The PDK used here is IHP SG13G2 with a modified .lib file: the timing, capacitance and power values were changed, while the .lef, .gds and wire RC files are unchanged. All results below are for the modified .lib, and differ from what the original PDK gives.

==> config.mk <==
export PLATFORM = ihp-sg13g2
export DESIGN_NAME = wr_base_loop
export DESIGN_NICKNAME = d
export VERILOG_FILES = /design/src/rtl/vaddr_pkg.sv /design/src/rtl/edge_generator.sv /design/src/rtl/wr_base_loop.sv
export SDC_FILE = /design/constraint.sdc
export NUM_CORES = 1
export LEC_CHECK = 0
export BUFFER_PORTS_ARGS = -buffer_cell sg13g2_buf_4
export CAP_MARGIN = 20
export CORE_UTILIZATION = 40
export DETAILED_ROUTE_END_ITERATION = 10
export LIB_FILES = /design/modified/sg13g2_stdcell_typ_1p20V_25C.lib
export PLACE_DENSITY_LB_ADDON = 0.1
export SLEW_MARGIN = 20
export SYNTH_ARGS = -nofsm -noshare
export SYNTH_HDL_FRONTEND = slang
export SYNTH_HIERARCHICAL = 1
export SYNTH_SLANG_ARGS = --single-unit
==> constraint.sdc <==
create_clock -name wclk -period 4.1 [get_ports wclk]
set_input_delay 0.82 -clock wclk [delete_from_list [all_inputs] [get_ports wclk]]
set_output_delay 0.82 -clock wclk [all_outputs]
set_load 0.005 [all_outputs]
==> src/rtl/vaddr_pkg.sv <==
// Shared definitions for the video address loop (write and read pointer managers).
//   NUM_BUF_DEF : default number of frame buffers (one-hot pointer width)
//   WR_PTR_RST  : reset value of the write buffer pointer (bit0)
//   RD_PTR_RST  : reset value of the read / last-published pointer (bit1)
//   wr_state_e  : write-side frame FSM states
package vaddr_pkg;

  localparam int NUM_BUF_DEF = 5;
  localparam int WR_PTR_RST  = 1;
  localparam int RD_PTR_RST  = 2;

  typedef enum logic {
    IDLE,
    WRITING
  } wr_state_e;

endpackage

==> src/rtl/edge_generator.sv <==
// Registered single-cycle edge detector.
//   MODE "NORMAL" : pulse on a rising edge of sig; any other value: falling edge.
// Ports:
//   clk    in  clock
//   rst_n  in  asynchronous active-low reset
//   sig    in  level input
//   pulse  out one-cycle pulse, high the cycle after the first sample showing the new level
module edge_generator #(
  parameter string MODE = "NORMAL"
) (
  input  logic clk,
  input  logic rst_n,
  input  logic sig,
  output logic pulse
);

  logic sig_q;
  logic sig_qq;
  logic edge_c;

  always_comb begin
    if (MODE == "NORMAL") edge_c = sig_q & ~sig_qq;
    else                  edge_c = ~sig_q & sig_qq;
  end

  // NOTE: sequential state uses non-blocking assignments so every flop samples pre-edge values.
  always_ff @(posedge clk or negedge rst_n) begin
    if (!rst_n) begin
      sig_q  <= 1'b0;
      sig_qq <= 1'b0;
      pulse  <= 1'b0;
    end else begin
      sig_q  <= sig;
      sig_qq <= sig_q;
      pulse  <= edge_c;
    end
  end

endmodule

==> src/rtl/wr_base_loop.sv <==
// Write-side frame-buffer pointer manager.
// Owns the one-hot write buffer pointer, counts lines of the frame being written and, on each
// write vsync, either publishes the finished buffer on last_next_point (exact line count) or
// drops it. The next write buffer is chosen by a rotating search that skips the buffer being
// read and the buffer just published.
// Ports:
//   wclk            in  write clock
//   wr_rst_n        in  asynchronous active-low reset
//   vsync           in  write vsync level; rising edge marks a frame boundary
//   line_end        in  one-cycle pulse per written line
//   rd_curr_point   in  read buffer in use (one-hot, already in wclk domain; used as raw mask)
//   wr_curr_point   out buffer currently being written (one-hot)
//   last_next_point out newest complete frame buffer (one-hot)
//   wr_active       out high while writing frames
//   frame_done      out one-cycle pulse: frame published
//   frame_drop      out one-cycle pulse: frame discarded
//   drop_cnt        out saturating count of discarded frames
module wr_base_loop
  import vaddr_pkg::*;
#(
  parameter int NUM_BUF     = NUM_BUF_DEF,
  parameter int FRAME_LINES = 1080,
  parameter int LCNT_W      = 12
) (
  input  logic               wclk,
  input  logic               wr_rst_n,
  input  logic               vsync,
  input  logic               line_end,
  input  logic [NUM_BUF-1:0] rd_curr_point,
  output logic [NUM_BUF-1:0] wr_curr_point,
  output logic [NUM_BUF-1:0] last_next_point,
  output logic               wr_active,
  output logic               frame_done,
  output logic               frame_drop,
  output logic [7:0]         drop_cnt
);

  // Line count saturates one above a full frame so an over-long frame can never wrap back
  // to looking complete.
  localparam logic [LCNT_W-1:0] LCNT_MAX  = LCNT_W'(FRAME_LINES + 1);
  localparam logic [LCNT_W:0]   LINES_OK  = (LCNT_W + 1)'(FRAME_LINES);

  wr_state_e            state_q, state_d;
  logic [LCNT_W-1:0]    line_cnt_q, line_cnt_d;
  logic [LCNT_W:0]      eff_cnt;
  logic [NUM_BUF-1:0]   wr_ptr_d, last_ptr_d;
  logic                 done_d, drop_d;
  logic [7:0]           drop_cnt_d;
  logic                 vs_rise;

  // Rotate left from the current bit and take the first buffer not in excl; the current bit
  // itself is the last candidate. With every bit excluded the pointer holds.
  function automatic logic [NUM_BUF-1:0] next_wr_ptr(input logic [NUM_BUF-1:0] cur,
                                                     input logic [NUM_BUF-1:0] excl);
    logic [NUM_BUF-1:0] cand;
    logic [NUM_BUF-1:0] pick;
    logic               found;
    cand  = cur;
    pick  = cur;
    found = 1'b0;
    for (int k = 1; k <= NUM_BUF; k++) begin
      cand = {cand[NUM_BUF-2:0], cand[NUM_BUF-1]};
      if (!found && ((cand & excl) == '0)) begin
        pick  = cand;
        found = 1'b1;
      end
    end
    return pick;
  endfunction

  edge_generator #(
    .MODE ("NORMAL")
  ) u_vs_edge (
    .clk   (wclk),
    .rst_n (wr_rst_n),
    .sig   (vsync),
    .pulse (vs_rise)
  );

  // NOTE: every signal driven here gets a default first, so no path can infer a latch.
  always_comb begin
    state_d    = state_q;
    line_cnt_d = line_cnt_q;
    wr_ptr_d   = wr_curr_point;
    last_ptr_d = last_next_point;
    done_d     = 1'b0;
    drop_d     = 1'b0;
    drop_cnt_d = drop_cnt;
    // A line_end coinciding with vs_rise still belongs to the frame that is ending.
    eff_cnt    = {1'b0, line_cnt_q} + (LCNT_W + 1)'(line_end);

    case (state_q)
      IDLE: begin
        if (vs_rise) begin
          state_d    = WRITING;
          line_cnt_d = '0;
        end
      end
      WRITING: begin
        if (vs_rise) begin
          if (eff_cnt == LINES_OK) begin
            last_ptr_d = wr_curr_point;
            done_d     = 1'b1;
          end else begin
            drop_d = 1'b1;
            if (drop_cnt != 8'hFF) drop_cnt_d = drop_cnt + 8'd1;
          end
          // Exclusion uses the freshly published pointer, so the next write buffer can never
          // overwrite the frame the reader is about to pick up.
          wr_ptr_d   = next_wr_ptr(wr_curr_point, rd_curr_point | last_ptr_d);
          line_cnt_d = '0;
        end else if (line_end && (line_cnt_q != LCNT_MAX)) begin
          line_cnt_d = line_cnt_q + 1'b1;
        end
      end
      default: state_d = IDLE;
    endcase
  end

  always_ff @(posedge wclk or negedge wr_rst_n) begin
    if (!wr_rst_n) begin
      state_q         <= IDLE;
      line_cnt_q      <= '0;
      wr_curr_point   <= NUM_BUF'(WR_PTR_RST);
      last_next_point <= NUM_BUF'(RD_PTR_RST);
      frame_done      <= 1'b0;
      frame_drop      <= 1'b0;
      drop_cnt        <= '0;
    end else begin
      state_q         <= state_d;
      line_cnt_q      <= line_cnt_d;
      wr_curr_point   <= wr_ptr_d;
      last_next_point <= last_ptr_d;
      frame_done      <= done_d;
      frame_drop      <= drop_d;
      drop_cnt        <= drop_cnt_d;
    end
  end

  assign wr_active = (state_q == WRITING);

endmodule

==> ihp-sg13g2_excerpts/config.mk <==
# Excerpt of ihp-sg13g2/config.mk
# A value set with ?= is a default, which the design's own settings replace.
export DONT_USE_CELLS += \
sg13g2_lgcp_1 \
sg13g2_sighold \
sg13g2_slgcp_1 \
sg13g2_dfrbp_2
export CORE_MARGIN ?= 17.5
export PLACE_DENSITY ?= 0.65
export MIN_ROUTING_LAYER    ?= Metal2
export MAX_ROUTING_LAYER    ?= Metal5
==> ihp-sg13g2_excerpts/tech.lef <==
# Excerpt of ihp-sg13g2/lef/sg13g2_tech.lef
LAYER Metal2
  TYPE ROUTING ;
  DIRECTION VERTICAL ;
  PITCH 0.48 ;
  WIDTH 0.20 ;
END Metal2
LAYER Metal3
  TYPE ROUTING ;
  DIRECTION HORIZONTAL ;
  PITCH 0.42 ;
  WIDTH 0.20 ;
END Metal3
LAYER Metal4
  TYPE ROUTING ;
  DIRECTION VERTICAL ;
  PITCH 0.48 ;
  WIDTH 0.20 ;
END Metal4
LAYER Metal5
  TYPE ROUTING ;
  DIRECTION HORIZONTAL ;
  PITCH 0.42 ;
  WIDTH 0.20 ;
END Metal5
# Excerpt of ihp-sg13g2/lef/sg13g2_stdcell.lef
SITE CoreSite
  CLASS CORE ;
  SIZE 0.48 BY 3.78 ;
END CoreSite
==> ihp-sg13g2_excerpts/setRC.tcl <==
# Excerpt of ihp-sg13g2/setRC.tcl
# kohm/um and pF/um, for estimates until the routed wires are extracted.
set_layer_rc -layer Metal2 -resistance 2.53519E-03 -capacitance 1.69121E-04
set_layer_rc -layer Metal3 -resistance 1.54329E-03 -capacitance 1.82832E-04
set_layer_rc -layer Metal4 -resistance 6.31424E-04 -capacitance 1.66454E-04
set_layer_rc -layer Metal5 -resistance 6.84051E-04 -capacitance 8.57431E-05
set_wire_rc -signal -resistance 2.07259E-03 -capacitance 1.73072E-04
set_wire_rc -clock -resistance 2.48603E-03 -capacitance 1.44812E-04
==> ihp-sg13g2_excerpts/modified/cells.lib <==
/* Modified .lib (not the original IHP SG13G2 values) */
/* An excerpt, not the whole library; the values are the modified ones that the flow read. Cells:
   for some kinds of gate, the type with the most total area after synthesis of the first run. Some
   cells of the worst setup path after synthesis of the first run are included. Some of that path's
   arcs have their delay table, with only the index points near the path's slews and loads. Where
   several tables fit an arc's edges, the slowest sets its delay; tables that set no delay on this
   path are left out. The other tables are samples, cut to their first index points. Other cells,
   attributes and tables are omitted. */
/* /design/modified/sg13g2_stdcell_typ_1p20V_25C.lib (modified) */
library (sg13g2_stdcell_typ_1p20V_25C) {
  delay_model : table_lookup;
  capacitive_load_unit (1,pf);
  leakage_power_unit : "1pW";
  time_unit : "1ns";
  voltage_unit : "1V";
  input_threshold_pct_fall : 50;
  input_threshold_pct_rise : 50;
  nom_voltage : 1.2;
  output_threshold_pct_fall : 50;
  output_threshold_pct_rise : 50;
  slew_lower_threshold_pct_fall : 20;
  slew_lower_threshold_pct_rise : 20;
  slew_upper_threshold_pct_fall : 80;
  slew_upper_threshold_pct_rise : 80;
  power_lut_template (POWER_7x7ds1) {
    variable_1 : input_transition_time;
    variable_2 : total_output_net_capacitance;
  }
  lu_table_template (TIMING_DELAY_7x7ds1) {
    variable_1 : input_net_transition;
    variable_2 : total_output_net_capacitance;
  }
  power_lut_template (passive_POWER_7x1ds1) {
    variable_1 : input_transition_time;
  }
  cell (sg13g2_a21oi_1) {
    area : 9.072;
    cell_leakage_power : 162.557;
    pin (Y) {
      direction : "output";
      function : "!((A1*A2)+B1)";
      max_capacitance : 0.3;
    }
    pin (A1) {
      direction : "input";
      capacitance : 0.00304406;
    }
    pin (A2) {
      direction : "input";
      capacitance : 0.00307998;
    }
    pin (B1) {
      direction : "input";
      capacitance : 0.00290707;
    }
  }
  cell (sg13g2_a221oi_1) {
    area : 14.5152;
    pin (Y) {
      direction : "output";
      function : "!((A1*A2)+(B1*B2)+C1)";
      max_capacitance : 0.3;
      timing () {
        related_pin : "A2";
        timing_sense : negative_unate;
        timing_type : combinational;
        when : "(A1 * B1 * !B2 * !C1)";
        cell_rise (TIMING_DELAY_7x7ds1) {
          index_1 ("0.0186, 0.0966");
          index_2 ("0.001, 0.0234, 0.039");
          values ( \
            "0.117435, 0.315096, 0.450954", \
            "0.147399, 0.346305, 0.482368" \
          );
        }
      }
    }
    pin (A1) {
      direction : "input";
      capacitance : 0.00299622;
    }
    pin (A2) {
      direction : "input";
      capacitance : 0.00303249;
    }
    pin (B1) {
      direction : "input";
      capacitance : 0.00295378;
    }
    pin (B2) {
      direction : "input";
      capacitance : 0.0030508;
    }
    pin (C1) {
      direction : "input";
      capacitance : 0.00288446;
    }
  }
  cell (sg13g2_and4_1) {
    area : 14.5152;
    cell_leakage_power : 223.306;
    pin (X) {
      direction : "output";
      function : "(A*B*C*D)";
      max_capacitance : 0.3;
      timing () {
        related_pin : "A";
        timing_sense : positive_unate;
        timing_type : combinational;
        cell_rise (TIMING_DELAY_7x7ds1) {
          index_1 ("0.0186, 0.0966, 0.174");
          index_2 ("0.001, 0.0234");
          values ( \
            "0.114921, 0.198617", \
            "0.145299, 0.229687", \
            "0.170109, 0.255424" \
          );
        }
      }
    }
    pin (A) {
      direction : "input";
      capacitance : 0.00274893;
    }
    pin (B) {
      direction : "input";
      capacitance : 0.00289512;
    }
    pin (C) {
      direction : "input";
      capacitance : 0.00288978;
    }
    pin (D) {
      direction : "input";
      capacitance : 0.00289901;
    }
  }
  cell (sg13g2_buf_1) {
    area : 7.2576;
    cell_leakage_power : 165.475;
    pin (X) {
      direction : "output";
      function : "A";
      max_capacitance : 0.3;
    }
    pin (A) {
      direction : "input";
      capacitance : 0.00255763;
    }
  }
  cell (sg13g2_buf_4) {
    area : 14.5152;
    pin (X) {
      direction : "output";
      function : "A";
      max_capacitance : 1.2;
      timing () {
        related_pin : "A";
        timing_sense : positive_unate;
        timing_type : combinational;
        cell_fall (TIMING_DELAY_7x7ds1) {
          index_1 ("0.0186, 0.0966, 0.174");
          index_2 ("0.001, 0.0936");
          values ( \
            "0.0611957, 0.124113", \
            "0.0978482, 0.161754", \
            "0.122034, 0.187985" \
          );
        }
      }
    }
    pin (A) {
      direction : "input";
      capacitance : 0.00418343;
    }
  }
  cell (sg13g2_dfrbpq_1) {
    area : 48.9888;
    cell_leakage_power : 745.353;
    pin (Q) {
      direction : "output";
      function : "IQ";
      max_capacitance : 0.3;
      timing () {
        related_pin : "CLK";
        timing_sense : non_unate;
        timing_type : rising_edge;
        cell_rise (TIMING_DELAY_7x7ds1) {
          index_1 ("0.0186, 0.0966");
          index_2 ("0.001, 0.0234, 0.039");
          values ( \
            "0.207895, 0.294669, 0.35228", \
            "0.257864, 0.345404, 0.403168" \
          );
        }
      }
    }
    pin (CLK) {
      direction : "input";
      capacitance : 0.00390525;
      internal_power () {
        rise_power (passive_POWER_7x1ds1) {
          index_1 ("0.0186, 0.0966, 0.174");
          values ( \
            "0.00950025, 0.00916803, 0.00919073" \
          );
        }
      }
    }
    pin (D) {
      direction : "input";
      capacitance : 0.00200166;
    }
    pin (RESET_B) {
      direction : "input";
      capacitance : 0.00717219;
    }
    ff (IQ,IQN) {
      clear : "RESET_B'";
      clocked_on : "CLK";
      next_state : "D";
    }
  }
  cell (sg13g2_inv_1) {
    area : 5.4432;
    cell_leakage_power : 63.0032;
    pin (Y) {
      direction : "output";
      function : "!(A)";
      max_capacitance : 0.3;
      timing () {
        related_pin : "A";
        timing_sense : negative_unate;
        timing_type : combinational;
        cell_fall (TIMING_DELAY_7x7ds1) {
          index_1 ("0.0186, 0.0966");
          index_2 ("0.001, 0.0234");
          values ( \
            "0.0266443, 0.0966786", \
            "0.0531768, 0.157919" \
          );
        }
      }
    }
    pin (A) {
      direction : "input";
      capacitance : 0.00312552;
    }
  }
  cell (sg13g2_mux2_1) {
    area : 18.144;
    cell_leakage_power : 209.388;
    pin (X) {
      direction : "output";
      function : "(!S*A0)+(S*A1)";
      max_capacitance : 0.3;
      timing () {
        related_pin : "S";
        timing_sense : negative_unate;
        timing_type : combinational;
        when : "(A0 * !A1)";
        cell_fall (TIMING_DELAY_7x7ds1) {
          index_1 ("0.0966, 0.174");
          index_2 ("0.001, 0.0234, 0.039");
          values ( \
            "0.142753, 0.197538, 0.227624", \
            "0.160411, 0.215097, 0.245307" \
          );
        }
      }
      internal_power () {
        related_pin : "S";
        rise_power (POWER_7x7ds1) {
          index_1 ("0.0186, 0.0966, 0.174");
          index_2 ("0.001, 0.0234");
          values ( \
            "0.0131613, 0.0137132", \
            "0.0130289, 0.0135528", \
            "0.0129836, 0.0134049" \
          );
        }
      }
    }
    pin (A0) {
      direction : "input";
      capacitance : 0.00286397;
    }
    pin (A1) {
      direction : "input";
      capacitance : 0.00297115;
    }
    pin (S) {
      direction : "input";
      capacitance : 0.00520182;
    }
  }
  cell (sg13g2_nand2_1) {
    area : 7.2576;
    cell_leakage_power : 71.4961;
    pin (Y) {
      direction : "output";
      function : "!(A*B)";
      max_capacitance : 0.3;
      timing () {
        related_pin : "A";
        timing_sense : negative_unate;
        timing_type : combinational;
        cell_rise (TIMING_DELAY_7x7ds1) {
          index_1 ("0.0186, 0.0966, 0.174");
          index_2 ("0.001, 0.0234");
          values ( \
            "0.0172657, 0.0660138", \
            "0.0332163, 0.0984299", \
            "0.0411763, 0.124114" \
          );
        }
      }
    }
    pin (A) {
      direction : "input";
      capacitance : 0.00395372;
    }
    pin (B) {
      direction : "input";
      capacitance : 0.00408002;
    }
  }
  cell (sg13g2_nor2_1) {
    area : 7.2576;
    cell_leakage_power : 101.167;
    pin (Y) {
      direction : "output";
      function : "!(A+B)";
      max_capacitance : 0.3;
    }
    pin (A) {
      direction : "input";
      capacitance : 0.00386166;
    }
    pin (B) {
      direction : "input";
      capacitance : 0.00370721;
    }
  }
  cell (sg13g2_nor3_2) {
    area : 16.3296;
    pin (Y) {
      direction : "output";
      function : "!(A+B+C)";
      max_capacitance : 0.6;
      timing () {
        related_pin : "B";
        timing_sense : negative_unate;
        timing_type : combinational;
        cell_rise (TIMING_DELAY_7x7ds1) {
          index_1 ("0.0186, 0.0966");
          index_2 ("0.001, 0.0468");
          values ( \
            "0.0873416, 0.363683", \
            "0.120479, 0.402959" \
          );
        }
      }
    }
    pin (A) {
      direction : "input";
      capacitance : 0.00731481;
    }
    pin (B) {
      direction : "input";
      capacitance : 0.00730479;
    }
    pin (C) {
      direction : "input";
      capacitance : 0.00707625;
    }
  }
  cell (sg13g2_o21ai_1) {
    area : 9.072;
    cell_leakage_power : 149.435;
    pin (Y) {
      direction : "output";
      function : "!((A1+A2)*B1)";
      max_capacitance : 0.3;
      timing () {
        related_pin : "A1";
        timing_sense : negative_unate;
        timing_type : combinational;
        cell_fall (TIMING_DELAY_7x7ds1) {
          index_1 ("0.0966, 0.174, 0.3294");
          index_2 ("0.001, 0.0234");
          values ( \
            "0.0629625, 0.151837", \
            "0.077302, 0.177416", \
            "0.0958642, 0.218912" \
          );
        }
      }
      internal_power () {
        related_pin : "B1";
        rise_power (POWER_7x7ds1) {
          index_1 ("0.0186, 0.0966, 0.174");
          index_2 ("0.001, 0.0234");
          values ( \
            "0.0017434, 0.00227209", \
            "0.00158552, 0.00202911", \
            "0.00173816, 0.0018802" \
          );
        }
      }
    }
    pin (A1) {
      direction : "input";
      capacitance : 0.0034727;
    }
    pin (A2) {
      direction : "input";
      capacitance : 0.00344082;
    }
    pin (B1) {
      direction : "input";
      capacitance : 0.00330592;
    }
  }
  cell (sg13g2_or2_1) {
    area : 9.072;
    cell_leakage_power : 128.682;
    pin (X) {
      direction : "output";
      function : "(A+B)";
      max_capacitance : 0.3;
      timing () {
        related_pin : "A";
        timing_sense : positive_unate;
        timing_type : combinational;
        cell_rise (TIMING_DELAY_7x7ds1) {
          index_1 ("0.0186, 0.0966");
          index_2 ("0.001, 0.0234");
          values ( \
            "0.0603124, 0.130905", \
            "0.100078, 0.17123" \
          );
        }
      }
    }
    pin (A) {
      direction : "input";
      capacitance : 0.00328344;
    }
    pin (B) {
      direction : "input";
      capacitance : 0.00305517;
    }
  }
  cell (sg13g2_xnor2_1) {
    area : 14.5152;
    cell_leakage_power : 290.203;
    pin (Y) {
      direction : "output";
      function : "!(A^B)";
      max_capacitance : 0.3;
      timing () {
        related_pin : "A";
        timing_sense : non_unate;
        timing_type : combinational;
        cell_rise (TIMING_DELAY_7x7ds1) {
          index_1 ("0.0186, 0.0966");
          index_2 ("0.001, 0.0234, 0.039");
          values ( \
            "0.0467806, 0.160317, 0.237658", \
            "0.0704665, 0.187981, 0.265636" \
          );
        }
      }
    }
    pin (A) {
      direction : "input";
      capacitance : 0.00668993;
    }
    pin (B) {
      direction : "input";
      capacitance : 0.00605509;
    }
  }
}
(results with the modified .lib)
== The excerpt's cells in the synthesized netlist of the first run ==
{| class="wikitable"
|+ Cells by type
! cell type !! number !! area of all instances (sq um)
|-
| dfrbpq_1 || 36 || 1763.6
|-
| mux2_1 || 23 || 417.3
|-
| o21ai_1 || 45 || 408.2
|-
| nand2_1 || 24 || 174.2
|-
| nor2_1 || 23 || 166.9
|-
| xnor2_1 || 11 || 159.7
|-
| and4_1 || 6 || 87.1
|-
| a21oi_1 || 8 || 72.6
|-
| inv_1 || 13 || 70.8
|-
| buf_1 || 9 || 65.3
|-
| or2_1 || 6 || 54.4
|-
| a221oi_1 || 3 || 43.5
|-
| buf_4 || 2 || 29.0
|-
| nor3_2 || 1 || 16.3
|-
| types not in the excerpt (13) || 48 || 531.4
|-
| total || 258 || 4060.4
|}

== Cell delays on the worst setup path before layout of the first run ==
OpenSTA, ideal clock, no wires.

* Path kind: input to register
* Input arrival: 0.8200 ns

{| class="wikitable"
|+ Arcs
! cell type !! arc !! edge in and out !! slew at the input (ns) !! output load (pF) !! arc delay (ns)
|-
| inv_1 || A to Y || rise to fall || 0.0000 || 0.0073 || 0.0377
|-
| nor3_2 || B to Y || fall to rise || 0.0337 || 0.0071 || 0.1309
|-
| o21ai_1 || A1 to Y || rise to fall || 0.1282 || 0.0080 || 0.0981
|-
| buf_4 || A to X || fall to fall || 0.0659 || 0.0515 || 0.1181
|-
| mux2_1 || S to X || fall to rise || 0.0530 || 0.0145 || 0.1429
|-
| o21ai_1 || A2 to Y || rise to fall || 0.0631 || 0.0060 || 0.0645
|-
| a221oi_1 || B2 to Y || fall to rise || 0.0582 || 0.0026 || 0.1349
|-
| buf_1 || A to X || rise to rise || 0.1029 || 0.0262 || 0.1558
|-
| mux2_1 || S to X || rise to fall || 0.1132 || 0.0030 || 0.1514
|-
| a221oi_1 || A2 to Y || fall to rise || 0.0304 || 0.0036 || 0.1446
|-
| o21ai_1 || A1 to Y || rise to fall || 0.1145 || 0.0020 || 0.0704
|}

* Arrival time: 2.0693 ns
* Data required time: 3.9354 ns
* Slack: 1.8661 ns

(results with the modified .lib)
==> report_table.html, run 1 <==
<table>
<tr><th>Metric</th><th>Value</th></tr>
<tr><th colspan="2">Pwr</th></tr>
<tr><td>Combinational Power Share</td><td>33.6%</td></tr>
<tr><td>Switch Pwr</td><td>0.345 mW</td></tr>
<tr><td>Overall power</td><td>1.11 mW</td></tr>
<tr><td>Internal Power</td><td>0.762 mW</td></tr>
<tr><td>Switching share of power</td><td>31.2%</td></tr>
<tr><td>Static Leakage</td><td>514 nW</td></tr>
<tr><td>Sequential cell fraction of total power</td><td>47.9%</td></tr>
<tr><td>Peak supply drop</td><td>2350 uV</td></tr>
<tr><td>Share of total power in the clock network</td><td>18.5%</td></tr>
<tr><td>Power per unit of standard cell area</td><td>236 nW/um^2</td></tr>
<tr><th colspan="2">Critical path</th></tr>
<tr><td>Data required time of the worst path</td><td>4.15 ns</td></tr>
<tr><td>Minimum setup slack among reg-to-reg paths</td><td>1.53 ns</td></tr>
<tr><td>Worst Reg-to-Reg Cells</td><td>11</td></tr>
<tr><td>Critical Path Slowest Stage Cell</td><td>a221oi_1</td></tr>
<tr><td>Largest fanout on the critical path</td><td>8</td></tr>
<tr><td>CP Capture Type</td><td>flip-flop</td></tr>
<tr><td>Kind of cell adding the most delay to the critical path</td><td>compound AO/OA/AOI/OAI gates</td></tr>
<tr><td>Bufs and invs on worst path</td><td>4</td></tr>
<tr><td>Critical Path AT</td><td>2.89 ns</td></tr>
<tr><td>Destination of the worst register-to-register timing path</td><td>wr_curr_point[1]</td></tr>
<tr><td>Critical path's largest stage delay</td><td>0.37 ns</td></tr>
<tr><td>FF-to-FF Start</td><td>line_cnt_q[0]</td></tr>
<tr><td>Start-to-end type of the worst setup path</td><td>primary input to flip-flop</td></tr>
<tr><td>Type of origin of the critical path</td><td>primary input</td></tr>
<tr><td>Crit-path cells</td><td>buf_4, inv_1, nor3_2, o21ai_1, buf_1, buf_2, mux2_1, and4_1, a221oi_1, and2_2, a21oi_1, a22oi_1</td></tr>
<tr><th colspan="2">Synthesis</th></tr>
<tr><td>Main area contributors after synthesis</td><td>dfrbpq_1 (43%), mux2_1 (10%), o21ai_1 (10%)</td></tr>
<tr><td>Most common cell in the synthesized netlist</td><td>o21ai_1</td></tr>
<tr><td>Library cell with the largest summed area after synthesis</td><td>dfrbpq_1</td></tr>
<tr><td>Synthesized instance count</td><td>258</td></tr>
<tr><td>Cell area after technology mapping</td><td>4060 um^2</td></tr>
<tr><td>Post-synthesis area per instance</td><td>15.7 um^2</td></tr>
<tr><td>Dominant register cell in the synthesized netlist</td><td>dfrbpq_1</td></tr>
<tr><td>Flip-flop and latch count after synthesis</td><td>36</td></tr>
<tr><td>Yosys top cell area share</td><td>43.4%</td></tr>
<tr><td>Syn nets</td><td>267</td></tr>
<tr><td>Synth Warn #</td><td>4</td></tr>
<tr><td>Number of library cell types mapped by synthesis</td><td>27</td></tr>
<tr><td>Commonest cells in the netlist</td><td>o21ai_1 (45), dfrbpq_1 (36), nand2_1 (24)</td></tr>
<tr><td>Post-synthesis sequential area ratio</td><td>43.4%</td></tr>
<tr><th colspan="2">CTS</th></tr>
<tr><td>Clock buffers created by TritonCTS</td><td>9</td></tr>
<tr><td>Number of hold buffers added after CTS</td><td>0</td></tr>
<tr><td>Worst-case clock buffer depth</td><td>2</td></tr>
<tr><td>Clock-pin transition on the worst setup and hold timing paths</td><td>0.04 ns</td></tr>
<tr><td>Clk Tree Root Cell</td><td>buf_4</td></tr>
<tr><td>Cells resized by post-CTS repair</td><td>0</td></tr>
<tr><td>Total number of H-tree levels</td><td>3</td></tr>
<tr><td># Post-CTS Setup Buffers</td><td>0</td></tr>
<tr><td>Worst skew pair latency</td><td>0.22 ns</td></tr>
<tr><td>Clock sinks</td><td>36</td></tr>
<tr><td>Clock tree from TritonCTS</td><td>built</td></tr>
<tr><th colspan="2">Final layout</th></tr>
<tr><td>Sequential cell area in the final layout</td><td>1760 um^2</td></tr>
<tr><td>Share of cells above drive strength 1</td><td>15.7%</td></tr>
<tr><td>Combined area of the multi-input logic cells</td><td>2100 um^2</td></tr>
<tr><td>Total inserted antenna cells</td><td>0</td></tr>
<tr><td>Layout overhead on the synthesized area</td><td>15.6%</td></tr>
<tr><td>Number of fill cells in the layout</td><td>615</td></tr>
<tr><td>Layout net count</td><td>313</td></tr>
<tr><th colspan="2">Global routing</th></tr>
<tr><td>Vias in the first global route</td><td>2019</td></tr>
<tr><td>Largest net degree at the start of global routing</td><td>9</td></tr>
<tr><td>GR Overflow Total</td><td>0</td></tr>
<tr><td>Overall global routing resource usage</td><td>5.93%</td></tr>
<tr><td>Number of antenna violations at the first check in global routing</td><td>0</td></tr>
<tr><td>Global-route wire length before repair</td><td>12200 um</td></tr>
<tr><th colspan="2">STA</th></tr>
<tr><td>Count of final hold-check violations</td><td>0</td></tr>
<tr><td>Setup repair after global routing missed its margin</td><td>no</td></tr>
<tr><td>Headroom to the max-slew limit</td><td>81.5%</td></tr>
<tr><td>Final Critical Period</td><td>2.84 ns</td></tr>
<tr><td>Worst Max-Slew Pin Slew</td><td>0.463 ns</td></tr>
<tr><td>Number of endpoints failing setup at the final stage</td><td>0</td></tr>
<tr><td>Max Clock Skew</td><td>0.00280 ns</td></tr>
<tr><td>Final cycle utilization of the critical path</td><td>69.4%</td></tr>
<tr><td>Maximum frequency from static timing analysis</td><td>352 MHz</td></tr>
<tr><td>Setup_tns</td><td>0 ns</td></tr>
<tr><td>Number of max-fanout violations in the final report</td><td>0</td></tr>
<tr><td>Max-slew violation count</td><td>0</td></tr>
<tr><th colspan="2">Die</th></tr>
<tr><td>Overall die width</td><td>136 um</td></tr>
<tr><td>Number of tap instances</td><td>0</td></tr>
<tr><td>Number of top-level design ports</td><td>30</td></tr>
<tr><td>Initial Util</td><td>41.2%</td></tr>
<tr><td>Core Rows</td><td>26</td></tr>
<tr><td>Area of the core region</td><td>9860 um^2</td></tr>
<tr><td>Vertical die dimension</td><td>136 um</td></tr>
<tr><td>Total Die Area</td><td>18400 um^2</td></tr>
<tr><th colspan="2">Outcome</th></tr>
<tr><td>Outcome</td><td>finished clean</td></tr>
<tr><th colspan="2">Run</th></tr>
<tr><td># Max-Cap Violations</td><td>0</td></tr>
<tr><th colspan="2">Detailed routing</th></tr>
<tr><td>Metal4 routed WL</td><td>127 um</td></tr>
<tr><td>Total via count in the routed design</td><td>1919</td></tr>
<tr><td>Number of nets with antenna violations after routing</td><td>0</td></tr>
<tr><td>Detailed router's first-iteration violation count</td><td>110</td></tr>
<tr><td>Per-cell via count in the routed design</td><td>6.27</td></tr>
<tr><td>Routed length on Metal2</td><td>3890 um</td></tr>
<tr><td>Post-detailed-routing wire length</td><td>7500 um</td></tr>
<tr><td># DRC</td><td>0</td></tr>
<tr><td>Top routing layer in use</td><td>Metal4</td></tr>
<tr><td>Detailed-router iteration count before antenna repair</td><td>4</td></tr>
<tr><td>Routed length per instance</td><td>24.5 um</td></tr>
<tr><td>Routed wire length on Metal3</td><td>3480 um</td></tr>
<tr><th colspan="2">Worst hold path</th></tr>
<tr><td>Launch instance of the worst min-delay path</td><td>u_vs_edge/sig_q</td></tr>
<tr><td>Hold endpoint</td><td>u_vs_edge/sig_qq</td></tr>
<tr><td>Cell depth of the worst min-delay path</td><td>0</td></tr>
<tr><td>Min-Delay Path Class</td><td>flip-flop to flip-flop</td></tr>
<tr><th colspan="2">Placed design</th></tr>
<tr><td>Count of buffers inserted at the top-level ports</td><td>29</td></tr>
<tr><td>Final Wtd Congestion</td><td>0.479</td></tr>
<tr><td>Half-perimeter wire length after detailed placement</td><td>5750 um</td></tr>
</table>
==> flip-flops by register name, indices dropped and copies added (netlist names) <==
| name | cells |
|---|---|
| u_vs_edge/pulse | 1 |
| frame_done | 1 |
| drop_cnt | 8 |
| u_vs_edge/sig_q | 1 |
| wr_active | 1 |
| line_cnt_q | 12 |
| u_vs_edge/sig_qq | 1 |
| last_next_point | 5 |
| wr_curr_point | 5 |
| frame_drop | 1 |
==> power by group through the flow <==
stage / logic (mW) / clock network [mW] / registers, mW
2_1_floorplan: 0.254 / 0 / 0.518
3_3_place_gp: 0.371 / 0 / 0.537
3_5_place_dp: 0.372 / 0 / 0.535
4_1_cts: 0.374 / 0.208 / 0.531
5_1_grt: 0.411 / 0.222 / 0.538
6_report: 0.373 / 0.205 / 0.531
==> kinds of logic (layout without fill, tap and decap cells) <==
family          count (synthesis)  in the layout  synth area share [%]
compound gates                 65             65                  15.5
buf+inv                        27             75                  4.74
simple gates                   90             90                  20.0
mux                            23             23                  10.3
xor+xnor                       17             17                  6.08
flops                          36             36                  43.4
==> routing by layer <==
layer / up-vias / track usage (%)
Metal5: - / 0
Metal4: 0 / 0
Metal3: 26 / 9.42
Metal2: 869 / 14.9
Metal1: 1024 / -
==> cells in the final DEF (no fill, tap or decap), types with 7 or more instances in the layout <==
master	Yosys	routed
nand2_1	24	24
dfrbpq_1	36	36
a21oi_1	8	8
nor2_1	23	23
buf_4	2	42
inv_1	13	13
nand2b_1	7	7
buf_1	9	19
o21ai_1	45	45
xnor2_1	11	11
mux2_1	23	23
==> metrics by stage <==
| stage | utilization [%] | worst slack (ns) | area [um^2] | hold WS [ns] | cells |
|---|---|---|---|---|---|
| after floorplan | - | 1.87 | 4060 | 0.265 | 258 |
| after global placement | 45.7 | 1.09 | 4510 | 0.274 | 293 |
| after detailed placement | 45.7 | 1.04 | 4510 | 0.275 | 293 |
| after CTS | 47.6 | 1.29 | 4700 | 0.290 | 306 |
| after global routing | 47.6 | 1.17 | 4700 | 0.303 | 306 |
| final | 47.6 | 1.26 | 4700 | 0.289 | 306 |
==> area by class of cell <==
class	instances	area share, %
clock buffers	13	4.02
repair buffers	49	12.1
multi-input cells	195	44.8
flip-flops and latches	36	37.6
inverters	13	1.51
==> worst max path at each step <==
stage	startpoint	endpoint	slack [ns]	cells after the start
after floorplan	line_end	wr_curr_point[0]	1.87	11
after detailed placement	line_end	wr_curr_point[0]	1.04	12
after CTS	line_end	wr_curr_point[0]	1.29	12
after global routing	line_end	wr_curr_point[0]	1.17	12
after global placement	line_end	wr_curr_point[0]	1.09	12
final	line_end	wr_curr_point[1]	1.26	12
==> worst register-to-register path, stage by stage, from the launching register on <==
cell and delay (ns):
dfrbpq_1 0.33, nand3_1 0.11, nor3_2 0.07, o21ai_1 0.31
buf_1 0.26, buf_2 0.20, mux2_1 0.18, and4_1 0.11
a221oi_1 0.37, and2_2 0.27, a21oi_1 0.08, a22oi_1 0.11
No activity file was read; power rests on OpenSTA's default activity.
==> run 2: changes to the inputs <==
--- a/config.mk
+++ b/config.mk
@@ -5,6 +5,7 @@
 export SDC_FILE = /design/constraint.sdc
 export NUM_CORES = 1
 export LEC_CHECK = 0
+export ABC_AREA = 1
 export BUFFER_PORTS_ARGS = -buffer_cell sg13g2_buf_4
 export CAP_MARGIN = 20
 export CORE_UTILIZATION = 40
==> constraint.sdc (replaced) <==
create_clock -name wclk -period 2.8 [get_ports wclk]
set_input_delay 0.56 -clock wclk [delete_from_list [all_inputs] [get_ports wclk]]
set_output_delay 0.56 -clock wclk [all_outputs]
set_load 0.005 [all_outputs]
(results with the modified .lib)
==> report_table.html, run 2 <==
<table>
<tr><th>Metric</th><th>Value</th></tr>
<tr><th colspan="2">Run</th></tr>
<tr><td># Max-Cap Violations</td><td>0 (unchanged)</td></tr>
<tr><th colspan="2">Pwr</th></tr>
<tr><td>Peak supply drop</td><td>4640 uV (was 2350 uV)</td></tr>
<tr><td>Static Leakage</td><td>501 nW (was 514 nW)</td></tr>
<tr><td>Power per unit of standard cell area</td><td>357 nW/um^2 (was 236 nW/um^2)</td></tr>
<tr><th colspan="2">Final layout</th></tr>
<tr><td>Sequential cell area in the final layout</td><td>1760 um^2 (unchanged)</td></tr>
<tr><td>Largest registers</td><td>line_cnt_q: 12 flops, drop_cnt: 8 flops (unchanged)</td></tr>
<tr><td>Total inserted antenna cells</td><td>0 (unchanged)</td></tr>
<tr><td>Number of fill cells in the layout</td><td>628 (was 615)</td></tr>
<tr><td>Combined area of the multi-input logic cells</td><td>1870 um^2 (was 2100 um^2)</td></tr>
<tr><td>Layout overhead on the synthesized area</td><td>15.6% (about the same)</td></tr>
<tr><td>Number of flip-flops under the largest register name</td><td>12 (unchanged)</td></tr>
<tr><td>Reg with most FFs</td><td>line_cnt_q (unchanged)</td></tr>
<tr><td>Share of cells above drive strength 1</td><td>20.7% (was 15.7%)</td></tr>
<tr><td>Layout net count</td><td>354 (was 313)</td></tr>
<tr><td>Commonest cells after routing, fill and taps aside</td><td>nand2_1 (83), buf_4 (42), inv_1 (39) (was o21ai_1 (45), buf_4 (42), dfrbpq_1 (36))</td></tr>
<tr><td>Leading cell type in the layout, fill and taps excluded</td><td>nand2_1 (was o21ai_1)</td></tr>
<tr><th colspan="2">Die</th></tr>
<tr><td>Total Die Area</td><td>18200 um^2 (was 18400 um^2)</td></tr>
<tr><td>Initial Util</td><td>40.9% (was 41.2%)</td></tr>
<tr><td>Core Rows</td><td>26 (unchanged)</td></tr>
<tr><td>Vertical die dimension</td><td>135 um (was 136 um)</td></tr>
<tr><td>Overall die width</td><td>135 um (was 136 um)</td></tr>
<tr><td>Number of top-level design ports</td><td>30 (unchanged)</td></tr>
<tr><td>Number of tap instances</td><td>0 (unchanged)</td></tr>
<tr><td>Area of the core region</td><td>9770 um^2 (was 9860 um^2)</td></tr>
<tr><th colspan="2">Detailed routing</th></tr>
<tr><td>Per-cell via count in the routed design</td><td>5.61 (was 6.27)</td></tr>
<tr><td># DRC</td><td>0 (unchanged)</td></tr>
<tr><td>Total via count in the routed design</td><td>1948 (was 1919)</td></tr>
<tr><td>Detailed router's first-iteration violation count</td><td>105 (was 110)</td></tr>
<tr><td>Routed length per instance</td><td>20.4 um (was 24.5 um)</td></tr>
<tr><td>Number of nets with antenna violations after routing</td><td>0 (unchanged)</td></tr>
<tr><td>Detailed-router iteration count before antenna repair</td><td>4 (unchanged)</td></tr>
<tr><td>Post-detailed-routing wire length</td><td>7070 um (was 7500 um)</td></tr>
<tr><th colspan="2">STA</th></tr>
<tr><td>Max-slew violation count</td><td>0 (unchanged)</td></tr>
<tr><td>Worst Max-Slew Pin Slew</td><td>0.356 ns (was 0.463 ns)</td></tr>
<tr><td>Setup repair after global routing missed its margin</td><td>no (unchanged)</td></tr>
<tr><td>Headroom to the max-slew limit</td><td>85.8% (was 81.5%)</td></tr>
<tr><td>Setup_tns</td><td>0 ns (unchanged)</td></tr>
<tr><td>Post-route setup slack</td><td>0.694 ns (was 1.26 ns)</td></tr>
<tr><td>Max Clock Skew</td><td>0.00606 ns (was 0.00280 ns)</td></tr>
<tr><td>Final Critical Period</td><td>2.11 ns</td></tr>
<tr><td>Final cycle utilization of the critical path</td><td>75.2%</td></tr>
<tr><td>Count of final hold-check violations</td><td>0 (unchanged)</td></tr>
<tr><td>Maximum frequency from static timing analysis</td><td>475 MHz</td></tr>
<tr><td>Number of endpoints failing setup at the final stage</td><td>0 (unchanged)</td></tr>
<tr><td>Number of max-fanout violations in the final report</td><td>0 (unchanged)</td></tr>
<tr><th colspan="2">Synthesis</th></tr>
<tr><td>Most common cell in the synthesized netlist</td><td>nand2_1 (was o21ai_1)</td></tr>
<tr><td>Syn nets</td><td>307 (was 267)</td></tr>
<tr><td>Post-synthesis sequential area ratio</td><td>44.2% (was 43.4%)</td></tr>
<tr><td>Dominant register cell in the synthesized netlist</td><td>dfrbpq_1 (unchanged)</td></tr>
<tr><td>Post-synthesis area per instance</td><td>13.4 um^2 (was 15.7 um^2)</td></tr>
<tr><td>Library cell with the largest summed area after synthesis</td><td>dfrbpq_1 (unchanged)</td></tr>
<tr><td>Main area contributors after synthesis</td><td>dfrbpq_1 (44%), nand2_1 (15%), inv_1 (5.3%) (was dfrbpq_1 (43%), mux2_1 (10%), o21ai_1 (10%))</td></tr>
<tr><td>Cell area after technology mapping</td><td>3990 um^2 (was 4060 um^2)</td></tr>
<tr><td>Synthesized instance count</td><td>298 (was 258)</td></tr>
<tr><td>Commonest cells in the netlist</td><td>nand2_1 (83), inv_1 (39), dfrbpq_1 (36) (was o21ai_1 (45), dfrbpq_1 (36), nand2_1 (24))</td></tr>
<tr><td>Synth Warn #</td><td>4 (unchanged)</td></tr>
<tr><td>Number of library cell types mapped by synthesis</td><td>24 (was 27)</td></tr>
<tr><td>Flip-flop and latch count after synthesis</td><td>36 (unchanged)</td></tr>
<tr><td>Yosys top cell area share</td><td>44.2% (was 43.4%)</td></tr>
<tr><th colspan="2">Placed design</th></tr>
<tr><td>Final Wtd Congestion</td><td>0.477 (was 0.479)</td></tr>
<tr><td>Pre-CTS WS</td><td>0.563 ns (was 1.04 ns)</td></tr>
<tr><td>Count of buffers inserted at the top-level ports</td><td>29 (unchanged)</td></tr>
<tr><td>Half-perimeter wire length after detailed placement</td><td>5570 um (was 5750 um)</td></tr>
<tr><th colspan="2">Outcome</th></tr>
<tr><td>Outcome</td><td>finished clean (unchanged)</td></tr>
<tr><th colspan="2">Critical path</th></tr>
<tr><td>Start point of the critical path</td><td>line_cnt_q[0] (was line_end)</td></tr>
<tr><td>Critical Path Slowest Stage Cell</td><td>nand4_1 (was a221oi_1)</td></tr>
<tr><td>CP Capture Type</td><td>flip-flop (unchanged)</td></tr>
<tr><td>FF-to-FF Start</td><td>line_cnt_q[0] (unchanged)</td></tr>
<tr><td>Largest fanout on the critical path</td><td>8 (unchanged)</td></tr>
<tr><td>Kind of cell adding the most delay to the critical path</td><td>simple AND/OR/NAND/NOR gates (was compound AO/OA/AOI/OAI gates)</td></tr>
<tr><td>Critical Path AT</td><td>2.19 ns (was 2.89 ns)</td></tr>
<tr><td>Type of origin of the critical path</td><td>flip-flop (was primary input)</td></tr>
<tr><td>Crit-path cells</td><td>nand2_2, inv_2, nand2_1, inv_1, nand4_1, nand2_2, nand2b_2, nand2_1, nand2_1, nand2b_2, nand2_1, nand2_1, inv_1, nand2b_1, buf_1, nand4_1, inv_4, a21oi_1, nand2_1, nand2_1 (was buf_4, inv_1, nor3_2, o21ai_1, buf_1, buf_2, mux2_1, and4_1, a221oi_1, and2_2, a21oi_1, a22oi_1)</td></tr>
<tr><td>Critical path's largest stage delay</td><td>0.35 ns (was 0.37 ns)</td></tr>
<tr><td>Bufs and invs on worst path</td><td>5 (was 4)</td></tr>
<tr><td>Most repeated library cell on the critical path</td><td>nand2_1</td></tr>
<tr><td>Start-to-end type of the worst setup path</td><td>flip-flop to flip-flop (was primary input to flip-flop)</td></tr>
<tr><td>Data required time of the worst path</td><td>2.89 ns (was 4.15 ns)</td></tr>
<tr><th colspan="2">CTS</th></tr>
<tr><td>Clock tree from TritonCTS</td><td>built (unchanged)</td></tr>
<tr><td># Post-CTS Setup Buffers</td><td>0 (unchanged)</td></tr>
<tr><td>Number of hold buffers added after CTS</td><td>0 (unchanged)</td></tr>
<tr><td>Worst-case clock buffer depth</td><td>2 (unchanged)</td></tr>
<tr><td>Cells resized by post-CTS repair</td><td>0 (unchanged)</td></tr>
<tr><td>Clock-pin transition on the worst setup and hold timing paths</td><td>0.04 ns (about the same)</td></tr>
<tr><td>Clock sinks</td><td>36 (unchanged)</td></tr>
<tr><td>Clock buffers created by TritonCTS</td><td>9 (unchanged)</td></tr>
<tr><td>Total number of H-tree levels</td><td>3 (unchanged)</td></tr>
<tr><td>Worst skew pair latency</td><td>0.23 ns (was 0.22 ns)</td></tr>
<tr><td>Clk Tree Root Cell</td><td>buf_4 (unchanged)</td></tr>
<tr><th colspan="2">Global routing</th></tr>
<tr><td>Largest net degree at the start of global routing</td><td>9 (unchanged)</td></tr>
<tr><td>Overall global routing resource usage</td><td>5.87% (was 5.93%)</td></tr>
<tr><td>Vias in the first global route</td><td>2067 (was 2019)</td></tr>
<tr><td>Global-route wire length before repair</td><td>11800 um (was 12200 um)</td></tr>
<tr><td>GR Overflow Total</td><td>0 (unchanged)</td></tr>
<tr><td>Number of antenna violations at the first check in global routing</td><td>0 (unchanged)</td></tr>
<tr><th colspan="2">Worst hold path</th></tr>
<tr><td>Min-Delay Path Class</td><td>flip-flop to flip-flop (unchanged)</td></tr>
<tr><td>Launch instance of the worst min-delay path</td><td>u_vs_edge/sig_q (unchanged)</td></tr>
</table>
[run 2: changes by cell type in the layout (fill, tap and decap cells not counted), moves of 8 or more]
cell	change
nand2_1	+59
o21ai_1	-30
inv_1	+26
mux2_1	-23
nand3_1	+17
nor2_1	-13
nand2_2	+9
nand2b_1	+9
buf_1	-8
[run 2: area by class of cell]
class / instances / area share, %
repair buffers: 40 / 10.9
multi-input cells: 210 / 40.5
flip-flops and latches: 36 / 38.3
inverters: 48 / 6.26
clock buffers: 13 / 4.09
[run 2: report_power, final]
| part | internal [mW] | switching, mW |
|---|---|---|
| logic | 0.259 | 0.326 |
| clock network | 0.154 | 0.147 |
| registers | 0.693 | 0.0680 |
[run 2: path summary, 6_finish.rpt]
path                                    end  slack [ns]  cells past startpoint
max                        wr_curr_point[1]        0.69                     20
min in group asynchronous     line_cnt_q[8]        0.57                      1
max reg2reg                wr_curr_point[1]        0.69                     20
max in group asynchronous  u_vs_edge/sig_qq        1.58                      3
min reg2reg                u_vs_edge/sig_qq        0.30                      0
min                        u_vs_edge/sig_qq        0.30                      0
[run 2: stage by stage]
| stage | instances | total power, mW | area (um^2) | util [%] | hold WS, ns |
|---|---|---|---|---|---|
| 6_report | 347 | 1.65 | 4610 | 47.2 | 0.296 |
| 5_1_grt | 347 | 1.74 | 4610 | 47.2 | 0.315 |
| 4_1_cts | 347 | 1.66 | 4610 | 47.2 | 0.299 |
| 3_5_place_dp | 334 | 1.36 | 4420 | 45.3 | 0.282 |
| 3_3_place_gp | 334 | 1.36 | 4420 | 45.3 | 0.276 |
| 2_1_floorplan | 298 | 1.19 | 3990 | - | 0.269 |
[run 2: layer usage]
metal	up-vias	routed length, um	global-route usage (%)
Metal4	0	53	0
Metal1	1066	-	-
Metal5	-	0	0
Metal2	868	3460	13.3
Metal3	14	3560	10.4
[run 2: kinds of logic after synthesis]
kind of cell / after synthesis / share of synthesized area, %
AND/OR/NAND/NOR: 172 / 37.0
buffers and inverters: 52 / 8.96
flip-flops: 36 / 44.2
AO/OA/AOI/OAI: 30 / 6.91
XOR/XNOR: 8 / 2.91
